==> config.mk <==
export PLATFORM = ihp-sg13g2
export DESIGN_NAME = dmem_copy_engine
export DESIGN_NICKNAME = d
export VERILOG_FILES = /design/src/rtl/dmem_copy_engine.sv
export SDC_FILE = /design/constraint.sdc
export NUM_CORES = 1
export LEC_CHECK = 0
export BUFFER_PORTS_ARGS = -buffer_cell sg13g2_buf_4
export CAP_MARGIN = 20
export CELL_PAD_IN_SITES_DETAIL_PLACEMENT = 2
export CELL_PAD_IN_SITES_GLOBAL_PLACEMENT = 2
export CORE_ASPECT_RATIO = 0.5
export CORE_MARGIN = 24
export CORE_UTILIZATION = 36
export CTS_CLUSTER_SIZE = 5
export DETAILED_ROUTE_END_ITERATION = 16
export HOLD_SLACK_MARGIN = 0.06
export PLACE_DENSITY_LB_ADDON = 0.1
export SLEW_MARGIN = 15
export SYNTH_ARGS = -nofsm -noshare
export SYNTH_HDL_FRONTEND = slang
export SYNTH_SLANG_ARGS = --single-unit
==> constraint.sdc <==
create_clock -name clock -period 2.04 [get_ports clock]
set_input_delay 0.306 -clock clock [delete_from_list [all_inputs] [get_ports clock]]
set_output_delay 0.306 -clock clock [all_outputs]
set_load 0.01 [all_outputs]
==> src/rtl/dmem_copy_engine.sv <==
`default_nettype none
// ============================================================================
// Module   : dmem_copy_engine
// Purpose  : Byte-wise block copy / block fill initiator for the data memory.
// Revision : 1.0 - initial release
// ============================================================================
module dmem_copy_engine #(
    parameter int ADDRESS_LINE = 8
) (
    input  logic                    clock,
    input  logic                    reset,
    input  logic                    start,
    input  logic                    mode,
    input  logic [ADDRESS_LINE-1:0] src_addr,
    input  logic [ADDRESS_LINE-1:0] dst_addr,
    input  logic [ADDRESS_LINE-1:0] length,
    input  logic [7:0]              fill_value,
    input  logic [7:0]              mem_read_data,
    output logic [ADDRESS_LINE-1:0] mem_address,
    output logic [7:0]              mem_write_data,
    output logic                    mem_write,
    output logic                    mem_read,
    output logic                    busy,
    output logic                    done
);

    localparam logic [1:0] S_IDLE  = 2'd0;
    localparam logic [1:0] S_READ  = 2'd1;
    localparam logic [1:0] S_WRITE = 2'd2;
    localparam logic [1:0] S_DONE  = 2'd3;

    logic [1:0]              r_state;
    logic                    r_mode;
    logic [ADDRESS_LINE-1:0] r_src;
    logic [ADDRESS_LINE-1:0] r_dst;
    logic [ADDRESS_LINE-1:0] r_len;
    logic [7:0]              r_fill;
    logic [7:0]              r_data;
    logic [ADDRESS_LINE:0]   r_idx;

    logic [ADDRESS_LINE:0]   w_idx_next;
    logic                    w_last;
    logic [ADDRESS_LINE-1:0] w_src_ptr;
    logic [ADDRESS_LINE-1:0] w_dst_ptr;

    // Index is one bit wider than the length so i+1 never aliases to zero.
    assign w_idx_next = r_idx + {{ADDRESS_LINE{1'b0}}, 1'b1};
    assign w_last     = (w_idx_next == {1'b0, r_len});
    assign w_src_ptr  = r_src + r_idx[ADDRESS_LINE-1:0];
    assign w_dst_ptr  = r_dst + r_idx[ADDRESS_LINE-1:0];

    always_ff @(posedge clock) begin
        if (reset) begin
            r_state <= S_IDLE;
            r_mode  <= 1'b0;
            r_src   <= '0;
            r_dst   <= '0;
            r_len   <= '0;
            r_fill  <= '0;
            r_data  <= '0;
            r_idx   <= '0;
        end else begin
            case (r_state)
                S_IDLE: begin
                    if (start) begin
                        r_mode <= mode;
                        r_src  <= src_addr;
                        r_dst  <= dst_addr;
                        r_len  <= length;
                        r_fill <= fill_value;
                        r_idx  <= '0;
                        if (length == '0)
                            r_state <= S_DONE;
                        else if (mode)
                            r_state <= S_WRITE;
                        else
                            r_state <= S_READ;
                    end
                end
                S_READ: begin
                    r_data  <= mem_read_data;
                    r_state <= S_WRITE;
                end
                S_WRITE: begin
                    r_idx <= w_idx_next;
                    if (w_last)
                        r_state <= S_DONE;
                    else if (r_mode)
                        r_state <= S_WRITE;
                    else
                        r_state <= S_READ;
                end
                default: r_state <= S_IDLE;
            endcase
        end
    end

    // Memory outputs decode only from registered state, never from start.
    always_comb begin
        mem_address    = '0;
        mem_write_data = '0;
        mem_write      = 1'b0;
        mem_read       = 1'b0;
        busy           = 1'b0;
        done           = 1'b0;
        case (r_state)
            S_READ: begin
                mem_read    = 1'b1;
                mem_address = w_src_ptr;
                busy        = 1'b1;
            end
            S_WRITE: begin
                mem_write      = 1'b1;
                mem_address    = w_dst_ptr;
                mem_write_data = r_mode ? r_fill : r_data;
                busy           = 1'b1;
            end
            S_DONE:  done = 1'b1;
            default: ;
        endcase
    end

endmodule
`default_nettype wire
==> out/metrics.yaml, run 1 <==
critical_path:
  r2r_slack_ns: 0.31
  slowest_delay_ns: 0.17
  rr_startpoint: "r_idx[1]$_SDFFE_PP0P_"
  worstPathArrival_ns: 1.81
  r2r_end: "r_state[1]$_SDFFE_PP0P_"
  crit_path_top_delay_cell: "dfrbpq_1"
  crit_path_start: "r_state[0]$_SDFFE_PP0P_"
  critical_path_class: "flip-flop to output port"
  cp-end-kind: "output port"
  endpoint: "mem_address[7]"
  rr_worst_depth: 9
  crit_path_max_fanout: 5
  path_cells: "nand2b_2 > buf_8 > mux2_1 > a21oi_2 > buf_1 > o21ai_1 > a21oi_2 > buf_2 > nand3_1 > and4_1 > a21o_1 > nand3_1 > buf_4"
  critPathRequiredTime_ns: 1.73
  cp-start-kind: "flip-flop"
synthesis:
  yosysTopAreaCell: "dfrbpq_1"
  yosysWarnings: 1
  synth_most_common_cell: "nand2_1"
  yosys_register_bits: 52
  synth_area_leaders: "dfrbpq_1, nand2_1, a21oi_1"
  synth_common_cells: "nand2_1, a21oi_1, dfrbpq_1, buf_1, nor2_1"
  yosysTopAreaCellShare_pct: 41.9
  seq_area_frac_synth_pct: 41.9
  syn_inst: 437
  synth.distinct_cells: 33
  syn_avg_cell_area_sq_um: 13.9
  ys.flop_type: "dfrbpq_1"
  syn_area_sq_um: 6080
clock_tree:
  postCtsHoldBufs: 0
  root_buffer: "buf_8"
  htreeDepth: 3
  clock_path_buffers: 2
  cts.clk_slew.worst_paths_ns: 0.03
  cts.sinks: 52
  worstSkewPairLatency_ns: 0.18
  cts_made_buffers: 9
  cts_tree: "done"
timing:
  setup_tns_ns: -0.166
  finalMaxSlewViolations: 0
  finalWorstSetupSlack_ns: -0.0765
  hold_viol_final: 0
  fin_crit_ns: 2.12
  rsz0062_at_grt: "true"
  timing.slew.headroom_pct: 85.7
  skew_ns: 0.00371
  setup_viol: 3
  drv_fanout: 0
  fin_crit_sh_pct: 104
  max_freq_ghz: 0.472
  worst_slew_pin_slew_ns: 0.358
layout:
  nets: 626
  final_util_pct: 48.9
  drive_gt1_share_pct: 16.3
  antenna_cells: 0
  area_growth_pct: 28.3
  final_design_area_no_fill_sq_um: 7800
drt:
  wl_metal3_um: 6750
  first_pass_iters: 4
  routed_via_density: 5.50
  dr_total_vias: 3210
  totalWireLength_um: 15100
  dr_wl_metal4_um: 94
  drc: 0
  drtAntennaViolNets: 0
  drt_iter0_markers: 181
  wl_metal2_um: 8280
  wl_per_cell_um: 25.9
hold_path:
  hold_path_class: "input pin to flip-flop"
place:
  dpl_cell_area_sq_um: 7370
  place_ws_ns: 0.0496
  gp_congestion: 0.493
  dpl.hpwl_um: 11800
  port_buffers: 63
floorplan:
  taps: 0
  die_area_sq_um: 32400
  std_cell_rows: 23
  io_pins: 64
  die_w_um: 232
  die_h_um: 140
  initial_core_util_pct: 38.1
  coreArea_sq_um: 15900
power_and_ir_drop:
  power_leakage_nw: 534
  ir_worst_vdd_mv: 6.50
  p_per_area_nw_per_um2: 319
grt:
  grt_pass1_wl_um: 23800
  grt_pass1_vias: 3648
  overflow: 0
  antenna_found_initial: 0
  grt.total_usage_pct: 6.27
  grt_max_degree: 9
status:
  violations: "negative setup slack"
  status: "complete, but fails checks"
job:
  max_cap_viol_count: 0
through the flow:
stage	std cells	hold slack (ns)	power, W
detailed placement	557	0.291	0.00189
floorplan	488	0.277	0.00174
global route	584	0.273	0.00261
CTS	581	0.278	0.00250
finish	584	0.292	0.00249
global placement	557	0.288	0.00188
worst max-delay path, delay by kind of cell (launching register included):
family | cells | cell delay (ns)
AO/OA/AOI/OAI | 4 | 0.48
buffers and inverters | 4 | 0.40
flip-flops | 1 | 0.17
multiplexers | 1 | 0.14
AND/OR/NAND/NOR | 4 | 0.43
state kept, by name, summed over array words and instances, names as in the netlist:
signal and cells:
r_dst 8, r_idx 9, r_src 8, r_state 2, r_data 8, r_len 8
r_fill 8, r_mode 1
placed cells by master, fill, tap and decap left out, types with 2 or more instances in the layout:
cell type,n
a21o_1,3
nor4_1,6
nor3_1,10
o21ai_1,10
or2_1,5
a22oi_1,7
xnor2_1,13
nand2b_1,12
a21oi_1,65
nor3_2,3
or4_1,3
dfrbpq_1,52
a21oi_2,4
xor2_1,5
buf_2,6
buf_8,12
inv_1,11
buf_4,62
nor2b_1,5
nor2_1,24
buf_1,50
nand4_1,5
nand2_1,105
nand3_1,15
tiehi,52
and2_1,12
mux2_1,9
a221oi_1,3
mux2_2,2
and4_1,3
or3_1,4
power breakdown:
| part | switching [W] | internal (W) | total, W |
|---|---|---|---|
| clock | 0.000269 | 0.000331 | 0.000600 |
| sequential | 0.0000297 | 0.00146 | 0.00149 |
| combinational | 0.000219 | 0.000184 | 0.000403 |
routing by layer:
| metal | vias to the layer above | part of all wire (%) | track usage (%) |
|---|---|---|---|
| Metal1 | 1756 | - | - |
| Metal2 | 1432 | 55 | 15.4 |
| Metal3 | 22 | 45 | 10.3 |
| Metal4 | 0 | 0.62 | 0 |
| Metal5 | - | 0 | 0 |
cell families after synthesis:
| kind of cell | after synthesis | share of synthesized area (%) |
|---|---|---|
| xor gates and xnor gates | 18 | 4.30 |
| muxes | 11 | 3.31 |
| other | 1 | 0.119 |
| and+or+nand+nor | 217 | 29.9 |
| AOI/OAI and AO/OA | 92 | 14.5 |
| DFF | 52 | 41.9 |
| buffers and inverters | 46 | 5.97 |
worst min path at each step:
stage / start / to / slack [ns] / cells after the start
2_1_floorplan: r_dst[4]$_SDFFE_PP0P_ / r_dst[4]$_SDFFE_PP0P_ / 0.28 / 2
6_report: src_addr[0] / r_src[0]$_SDFFE_PP0P_ / 0.29 / 3
3_5_place_dp: r_fill[7]$_SDFFE_PP0P_ / r_fill[7]$_SDFFE_PP0P_ / 0.29 / 2
5_1_grt: src_addr[0] / r_src[0]$_SDFFE_PP0P_ / 0.27 / 3
3_3_place_gp: r_data[0]$_SDFFE_PP0P_ / r_data[0]$_SDFFE_PP0P_ / 0.29 / 2
4_1_cts: src_addr[1] / r_src[1]$_SDFFE_PP0P_ / 0.28 / 3
cell type report:
type / instances / area, sq um
Timing Repair Buffer: 121 / 1390
Tie cell: 52 / 377
Inverter: 8 / 45.4
Clock inverter: 4 / 21.8
Sequential cell: 52 / 2550
Clock buffer: 9 / 212
Fill cell: 1074 / 8140
Multi-Input combinational cell: 338 / 3210
repair_timing:
action,4_1_cts,5_1_grt
hold endpoints to repair,0,0
endpoints found under the setup margin,4,4
setup buffers,11,4
pin swaps,16,9
resized for setup,10,8
(Power assumes the default switching activity.)
==> inputs of run 2 (changes only) <==
Settings changed: ABC_AREA set to 1, CORE_UTILIZATION 36 to 35, GPL_ROUTABILITY_DRIVEN set to 0.
==> run 2 against run 1 <==
Net effect:
- setup slack better by 0.11 ns
- the run now ends clean
- wire length down 11%
- sequential cell count unchanged
- highest routed layer unchanged
- sequential power about the same
- synthesized cell count down 18%
- synthesized area down 15%
- die area down 9.0%
- via count down 15%
- global-route usage about the same
- sequential share of layout area up 3.8 points
==> out/metrics.yaml, run 2 <==
status:
  status: "completed"  # was complete, but fails checks
synthesis:
  synth_common_cells: "a21oi_1, o21ai_1, inv_1, dfrbpq_1, nand2_1"  # was nand2_1, a21oi_1, dfrbpq_1, buf_1, nor2_1
  syn_area_sq_um: 5190  # was 6080 sq um
  synth_most_common_cell: "a21oi_1"  # was nand2_1
  yosys_register_bits: 52  # unchanged
  synth.distinct_cells: 28  # was 33
  yosysTopAreaCellShare_pct: 49.1  # was 41.9%
  syn_avg_cell_area_sq_um: 14.4  # was 13.9 sq um
  seq_area_frac_synth_pct: 49.1  # was 41.9%
  synth_area_leaders: "dfrbpq_1, a21oi_1, o21ai_1"  # was dfrbpq_1, nand2_1, a21oi_1
  yosysTopAreaCell: "dfrbpq_1"  # unchanged
  ys.flop_type: "dfrbpq_1"  # unchanged
  yosysWarnings: 1  # unchanged
  syn_inst: 360  # was 437
critical_path:
  cp-end-kind: "output port"  # unchanged
  critical_path_class: "flip-flop to output port"  # unchanged
  critPathRequiredTime_ns: 1.73  # about the same
  r2r_end: "r_state[1]$_SDFFE_PP0P_"  # unchanged
  r2r_slack_ns: 0.27  # was 0.31 ns
  worstPathArrival_ns: 1.70  # was 1.81 ns
  crit_path_max_fanout: 7  # was 5
  rr_startpoint: "r_idx[0]$_SDFFE_PP0P_"  # was r_idx[1]$_SDFFE_PP0P_
  rr_worst_depth: 10  # was 9
  cp-start-kind: "flip-flop"  # unchanged
  endpoint: "mem_address[7]"  # unchanged
  crit_path_start: "r_state[1]$_SDFFE_PP0P_"  # was r_state[0]$_SDFFE_PP0P_
layout:
  area_growth_pct: 34.8  # was 28.3%
  final_design_area_no_fill_sq_um: 6990  # was 7800 sq um
  antenna_cells: 0  # unchanged
  final_util_pct: 48.9  # about the same
  largest_reg_flops: 9  # unchanged
  drive_gt1_share_pct: 18.9  # was 16.3%
  layout_commonest_cell: "buf_4"  # was nand2_1
  layout.cells.non_filler: 519  # was 584
  nets: 561  # was 626
  nFillCells: 954  # was 1,074
  final_cell_mix: "buf_4, a21oi_1, o21ai_1"  # was nand2_1, a21oi_1, buf_4
  regMostFlops: "r_idx"  # unchanged
grt:
  antenna_found_initial: 0  # unchanged
  grt_pass1_vias: 3059  # was 3,648
  grt_max_degree: 9  # unchanged
  grt.total_usage_pct: 6.25  # was 6.27%
  grt_pass1_wl_um: 20900  # was 23,800 um
  overflow: 0  # unchanged
floorplan:
  die_h_um: 134  # was 140 um
  die_area_sq_um: 29500  # was 32,400 sq um
  io_pins: 64  # unchanged
  die_w_um: 220  # was 232 um
  std_cell_rows: 22  # was 23
  coreArea_sq_um: 14300  # was 15,900 sq um
  initial_core_util_pct: 36.3  # was 38.1%
  taps: 0  # unchanged
job:
  max_cap_viol_count: 0  # unchanged
clock_tree:
  root_buffer: "buf_8"  # unchanged
  cts.clk_slew.worst_paths_ns: 0.03  # about the same
  cts_tree: "done"  # unchanged
  cts_made_buffers: 9  # unchanged
  worstSkewPairLatency_ns: 0.18  # about the same
  htreeDepth: 3  # unchanged
  postCtsHoldBufs: 0  # unchanged
  cts.sinks: 52  # unchanged
  clock_path_buffers: 2  # unchanged
timing:
  setup_viol: 0  # was 3
  max_freq_ghz: 0.497  # was 0.472 GHz
  skew_ns: 0.00295  # was 0.00371 ns
  setup_tns_ns: 0  # was -0.166 ns
  rsz0062_at_grt: "true"  # unchanged
  whs_ns: 0.288  # was 0.292 ns
  timing.slew.headroom_pct: 88.8  # was 85.7%
  finalMaxSlewViolations: 0  # unchanged
  fin_crit_sh_pct: 98.5  # was 104%
  worst_slew_pin_slew_ns: 0.281  # was 0.358 ns
  fin_crit_ns: 2.01  # was 2.12 ns
  drv_fanout: 0  # unchanged
  hold_viol_final: 0  # unchanged
power_and_ir_drop:
  ir_worst_vdd_mv: 13.4  # was 6.50 mV
  power_leakage_nw: 482  # was 534 nW
  p_per_area_nw_per_um2: 352  # was 319 nW/um^2
place:
  dpl_cell_area_sq_um: 6520  # was 7370 sq um
  dpl.cell_count: 484  # was 557
  dpl.hpwl_um: 10800  # was 11,800 um
  port_buffers: 63  # unchanged
drt:
  routed_via_density: 5.24  # was 5.50
  totalWireLength_um: 13400  # was 15,100 um
  drtAntennaViolNets: 0  # unchanged
  first_pass_iters: 4  # unchanged
  drt_iter0_markers: 102  # was 181
  wl_per_cell_um: 25.9  # about the same
  drc: 0  # unchanged
  dr_total_vias: 2717  # was 3,210
hold_path:
  hold_path_class: "input pin to flip-flop"  # unchanged
[run 2: cell count changes after synthesis, moves of 10 or more]
cell and delta:
buf_1 -18, inv_1 +45, nand2_1 -59, o21ai_1 +49
mux2_1 -10, nor2_1 -14, and2_1 -11, nor3_1 -11
[run 2: cell families (layout without fill, tap and decap cells)]
logic type	Yosys count	in the layout	share of synthesized area [%]
compound gates	122	122	21.4
xor+xnor	20	20	5.60
buf+inv	73	181	8.96
flops	52	52	49.1
other cells	1	52	0.140
simple gates	92	92	14.8
[run 2: cell type report]
class | count | area, sq um | area share [%]
clock buffers | 9 | 212 | 3.04
clock inverters | 4 | 21.8 | 0.311
inverters | 54 | 299 | 4.28
multi-input cells | 234 | 2220 | 31.7
flip-flops and latches | 52 | 2550 | 36.5
tie cells | 52 | 377 | 5.40
repair buffers | 114 | 1310 | 18.7
[run 2: metrics by stage]
step                      total power [W]  setup WS (ns)
after floorplan                   0.00170          0.497
after global placement            0.00183          0.270
after detailed placement          0.00186          0.130
after CTS                         0.00247        0.00667
after global routing              0.00257         -0.103
final                             0.00246         0.0299
[run 2: critical path, cell delays in order (launching register included)]
cell and delay [ns]:
dfrbpq_2 0.22, nand2_2 0.12, nand2_2 0.08, nand2_1 0.08, nand2_2 0.06, o21ai_1 0.16, nand2_2 0.09, nand2_2 0.05
nand2_2 0.06, nand2_2 0.05, nand2_2 0.06, nand2_2 0.05, nand2_2 0.06, nand2_2 0.05, nand2_2 0.06, nand2_2 0.04
nand2_2 0.05, a21oi_2 0.09, buf_8 0.09
[run 2: per-layer routing]
layer	routed length, um	GRT usage, %	up-vias	share of wire, %
Metal4	41	0	0	0.31
Metal5	0	0	-	0
Metal1	-	-	1483	-
Metal2	7760	16.0	1224	58
Metal3	5630	9.74	10	42
[run 2: worst min path at each step]
stage / endpoint / from / depth (start not counted) / slack (ns)
after floorplan: r_dst[0]$_SDFFE_PP0P_ / r_dst[0]$_SDFFE_PP0P_ / 2 / 0.27
after global placement: r_fill[4]$_SDFFE_PP0P_ / r_fill[4]$_SDFFE_PP0P_ / 2 / 0.28
after detailed placement: r_dst[0]$_SDFFE_PP0P_ / r_dst[0]$_SDFFE_PP0P_ / 2 / 0.28
after global routing: r_data[3]$_SDFFE_PP0P_ / mem_read_data[3] / 3 / 0.28
final: r_data[4]$_SDFFE_PP0P_ / mem_read_data[4] / 3 / 0.29
after CTS: r_data[1]$_SDFFE_PP0P_ / mem_read_data[1] / 3 / 0.27
[run 2: where the power goes]
group	internal, W	total [W]	switching [W]
combinational	0.000148	0.000354	0.000206
sequential	0.00149	0.00152	0.0000301
clock	0.000331	0.000593	0.000262
[run 2: timing repair]
action | in CTS | in global routing
setup buffers | 9 | 13
resized for setup | 9 | 10
endpoints found under the setup margin | 2 | 3
pin swaps | 6 | 8
==> inputs of run 3 (changes only) <==
Settings changed: CORE_UTILIZATION 35 to 31, GPL_ROUTABILITY_DRIVEN 0 to unset.
Clock period 2.04 ns to 1.7 ns, I/O delays scaled along.
==> run 3 against run 2 <==
Net effect:
- the run now ends with negative setup slack unresolved
- design area rose by 4.5%
- die area rose by 9.1%
- setup slack got worse by 0.32 ns
- via count rose by 7.4%
- sequential cell count did not move
- register-to-register slack got worse by 0.15 ns
- first-iteration DRC count rose by 38%
- utilization fell by 3.0 points
- global-route usage rose by 0.43 points
==> out/metrics.yaml, run 3 (synthesis results as in run 2) <==
status:
  status: "complete, but fails checks"  # was completed
  violations: "negative setup slack"
drt:
  wl_metal3_um: 6290  # was 5630 um
  dr_total_vias: 2917  # was 2,717
  dr_wl_metal4_um: 294  # was 41 um
  drc: 0  # unchanged
  drtAntennaViolNets: 0  # unchanged
  first_pass_iters: 4  # unchanged
  wl_per_cell_um: 27.4  # was 25.9 um
  routed_via_density: 5.32  # was 5.24
  wl_metal2_um: 8460  # was 7760 um
  totalWireLength_um: 15000  # was 13,400 um
  drt_iter0_markers: 141  # was 102
layout:
  final_util_pct: 45.9  # was 48.9%
  area_growth_pct: 40.8  # was 34.8%
  nets: 590  # was 561
  largest_reg_flops: 9  # unchanged
  final_cell_mix: "buf_1, a21oi_1, o21ai_1"  # was buf_4, a21oi_1, o21ai_1
  antenna_cells: 0  # unchanged
  final_design_area_no_fill_sq_um: 7300  # was 6990 sq um
  multi_input_area_sq_um: 2270  # was 2220 sq um
  drive_gt1_share_pct: 22.4  # was 18.9%
  register_area_sq_um: 2560  # was 2550 sq um
  layout_commonest_cell: "buf_1"  # was buf_4
  regMostFlops: "r_idx"  # unchanged
  nFillCells: 1085  # was 954
timing:
  finalWorstSetupSlack_ns: -0.289  # was 0.0299 ns
  max_freq_ghz: 0.503
  fin_crit_ns: 1.99
  worst_slew_pin_slew_ns: 0.241  # was 0.281 ns
  setup_viol: 5  # was 0
  skew_ns: 0.00386  # was 0.00295 ns
  drv_fanout: 0  # unchanged
  rsz0062_at_grt: "true"  # unchanged
  timing.slew.headroom_pct: 90.4  # was 88.8%
  finalMaxSlewViolations: 0  # unchanged
  hold_viol_final: 0  # unchanged
  fin_crit_sh_pct: 117
critical_path:
  cp-end-kind: "output port"  # unchanged
  critical_path_class: "flip-flop to output port"  # unchanged
  timing.critical_path.buf_inv: 4  # was 1
  critPathRequiredTime_ns: 1.44  # was 1.73 ns
  worstPathArrival_ns: 1.73  # was 1.70 ns
  crit_path_max_fanout: 6  # was 7
  path_cells: "inv_4 > nand2_2 > buf_1 > nand2_2 > o21ai_1 > xnor2_1 > buf_1 > nand2_2 > nand2_2 > nand2_2 > nand2_2 > nand2_2 > nand2_2 > nand2_2 > nand2_2 > nand2_2 > nand2_2 > nand2_2 > a21oi_2 > buf_8"  # was nand2_2 > nand2_2 > nand2_1 > nand2_2 > o21ai_1 > nand2_2 > nand2_2 > nand2_2 > nand2_2 > nand2_2 > nand2_2 > nand2_2 > nand2_2 > nand2_2 > nand2_2 > nand2_2 > a21oi_2 > buf_8
  crit_path_frequent_cell: "nand2_2"  # unchanged
  slowest_delay_ns: 0.20  # was 0.22 ns
  cp_top_family: "simple AND/OR/NAND/NOR gates"  # unchanged
  crit_path_top_delay_cell: "dfrbpq_2"  # unchanged
  cp-start-kind: "flip-flop"  # unchanged
floorplan:
  die_w_um: 231  # was 220 um
  io_pins: 64  # unchanged
  initial_core_util_pct: 32.6  # was 36.3%
  die_h_um: 139  # was 134 um
  coreArea_sq_um: 15900  # was 14,300 sq um
  die_area_sq_um: 32200  # was 29,500 sq um
  std_cell_rows: 23  # was 22
  taps: 0  # unchanged
power_and_ir_drop:
  power_leakage_nw: 566  # was 482 nW
  power.switching_w: 0.000629  # was 0.000498 W
  p_seq_share_pct: 60.3  # was 61.5%
  internal_power_w: 0.00238  # was 0.00197 W
  ir_worst_vdd_mv: 12.3  # was 13.4 mV
  p_per_area_nw_per_um2: 413  # was 352 nW/um^2
  finalPower_w: 0.00301  # was 0.00246 W
  clkPwrFrac_pct: 23.9  # was 24.1%
  swShare_pct: 20.9  # was 20.2%
  power_frac_comb_pct: 15.7  # was 14.4%
grt:
  overflow: 0  # unchanged
  grt_max_degree: 9  # unchanged
  grt_pass1_wl_um: 24500  # was 20,900 um
  grt_pass1_vias: 3447  # was 3,059
  antenna_found_initial: 0  # unchanged
  grt.total_usage_pct: 6.68  # was 6.25%
hold_path:
  hold_path_class: "input pin to flip-flop"  # unchanged
clock_tree:
  cts.sinks: 52  # unchanged
  worstSkewPairLatency_ns: 0.19  # was 0.18 ns
  cts_tree: "done"  # unchanged
  cts.clk_slew.worst_paths_ns: 0.03  # about the same
  postCtsHoldBufs: 0  # unchanged
  cts_made_buffers: 9  # unchanged
  root_buffer: "buf_8"  # unchanged
  htreeDepth: 3  # unchanged
  clock_path_buffers: 2  # unchanged
place:
  dpl.hpwl_um: 10700  # was 10,800 um
  dpl_cell_area_sq_um: 6580  # was 6520 sq um
  port_buffers: 63  # unchanged
  gp_congestion: 0.513
job:
  max_cap_viol_count: 0  # unchanged
-- run 3: worst min-delay path: stages --
cell	delay, ns
buf_4	0.06
inv_1	0.03
a21oi_1	0.04
-- run 3: per-layer routing --
layer	GRT usage, %	vias to the layer above	part of all wire (%)
Metal1	-	1532	-
Metal2	17.4	1347	56
Metal3	10.0	38	42
Metal4	0.219	0	2.0
Metal5	0	-	0
-- run 3: area by class of cell --
| cell class | count | share of cell area, % |
|---|---|---|
| Inverter | 54 | 4.15 |
| Multi-Input combinational cell | 234 | 31.0 |
| Clock inverter | 4 | 0.298 |
| Tie cell | 52 | 5.17 |
| Sequential cell | 52 | 35.0 |
| Timing Repair Buffer | 143 | 21.4 |
| Clock buffer | 9 | 2.91 |
-- run 3: worst paths after layout --
kind | startpoint | to | slack [ns] | depth (start not counted)
worst max-delay path | r_state[0]$_SDFFE_PP0P_ | mem_address[7] | -0.29 | 20
worst max register to register | r_idx[3]$_SDFFE_PP0P_ | r_state[0]$_SDFFE_PP0P_ | 0.12 | 10
worst min-delay path | mem_read_data[5] | r_data[5]$_SDFFE_PP0P_ | 0.23 | 3
worst min register to register | r_src[7]$_SDFFE_PP0P_ | r_src[7]$_SDFFE_PP0P_ | 0.30 | 2
-- run 3: repair_timing --
action	4_1_cts	5_1_grt
pin swaps	11	17
endpoints found under the setup margin	4	17
setup buffers	77	10
gates resized for setup	25	23
-- run 3: per-stage QoR --
| stage | hold slack, ns | setup TNS (ns) | instances | worst slack [ns] |
|---|---|---|---|---|
| after floorplan | 0.266 | 0 | 411 | 0.208 |
| after CTS | 0.225 | -1.11 | 579 | -0.189 |
| after global routing | 0.222 | -1.92 | 548 | -0.431 |
| after detailed placement | 0.286 | -0.109 | 492 | -0.0970 |
| final | 0.234 | -1.05 | 548 | -0.289 |
| after global placement | 0.278 | 0 | 492 | 0.0596 |
-- run 3: power by group through the flow --
stage / Clock [W] / Sequential, W / Combinational, W
3_3_place_gp: 0 / 0.00183 / 0.000389
4_1_cts: 0.000740 / 0.00181 / 0.000465
3_5_place_dp: 0 / 0.00183 / 0.000404
6_report: 0.000721 / 0.00182 / 0.000474
5_1_grt: 0.000792 / 0.00182 / 0.000536
2_1_floorplan: 0 / 0.00182 / 0.000228
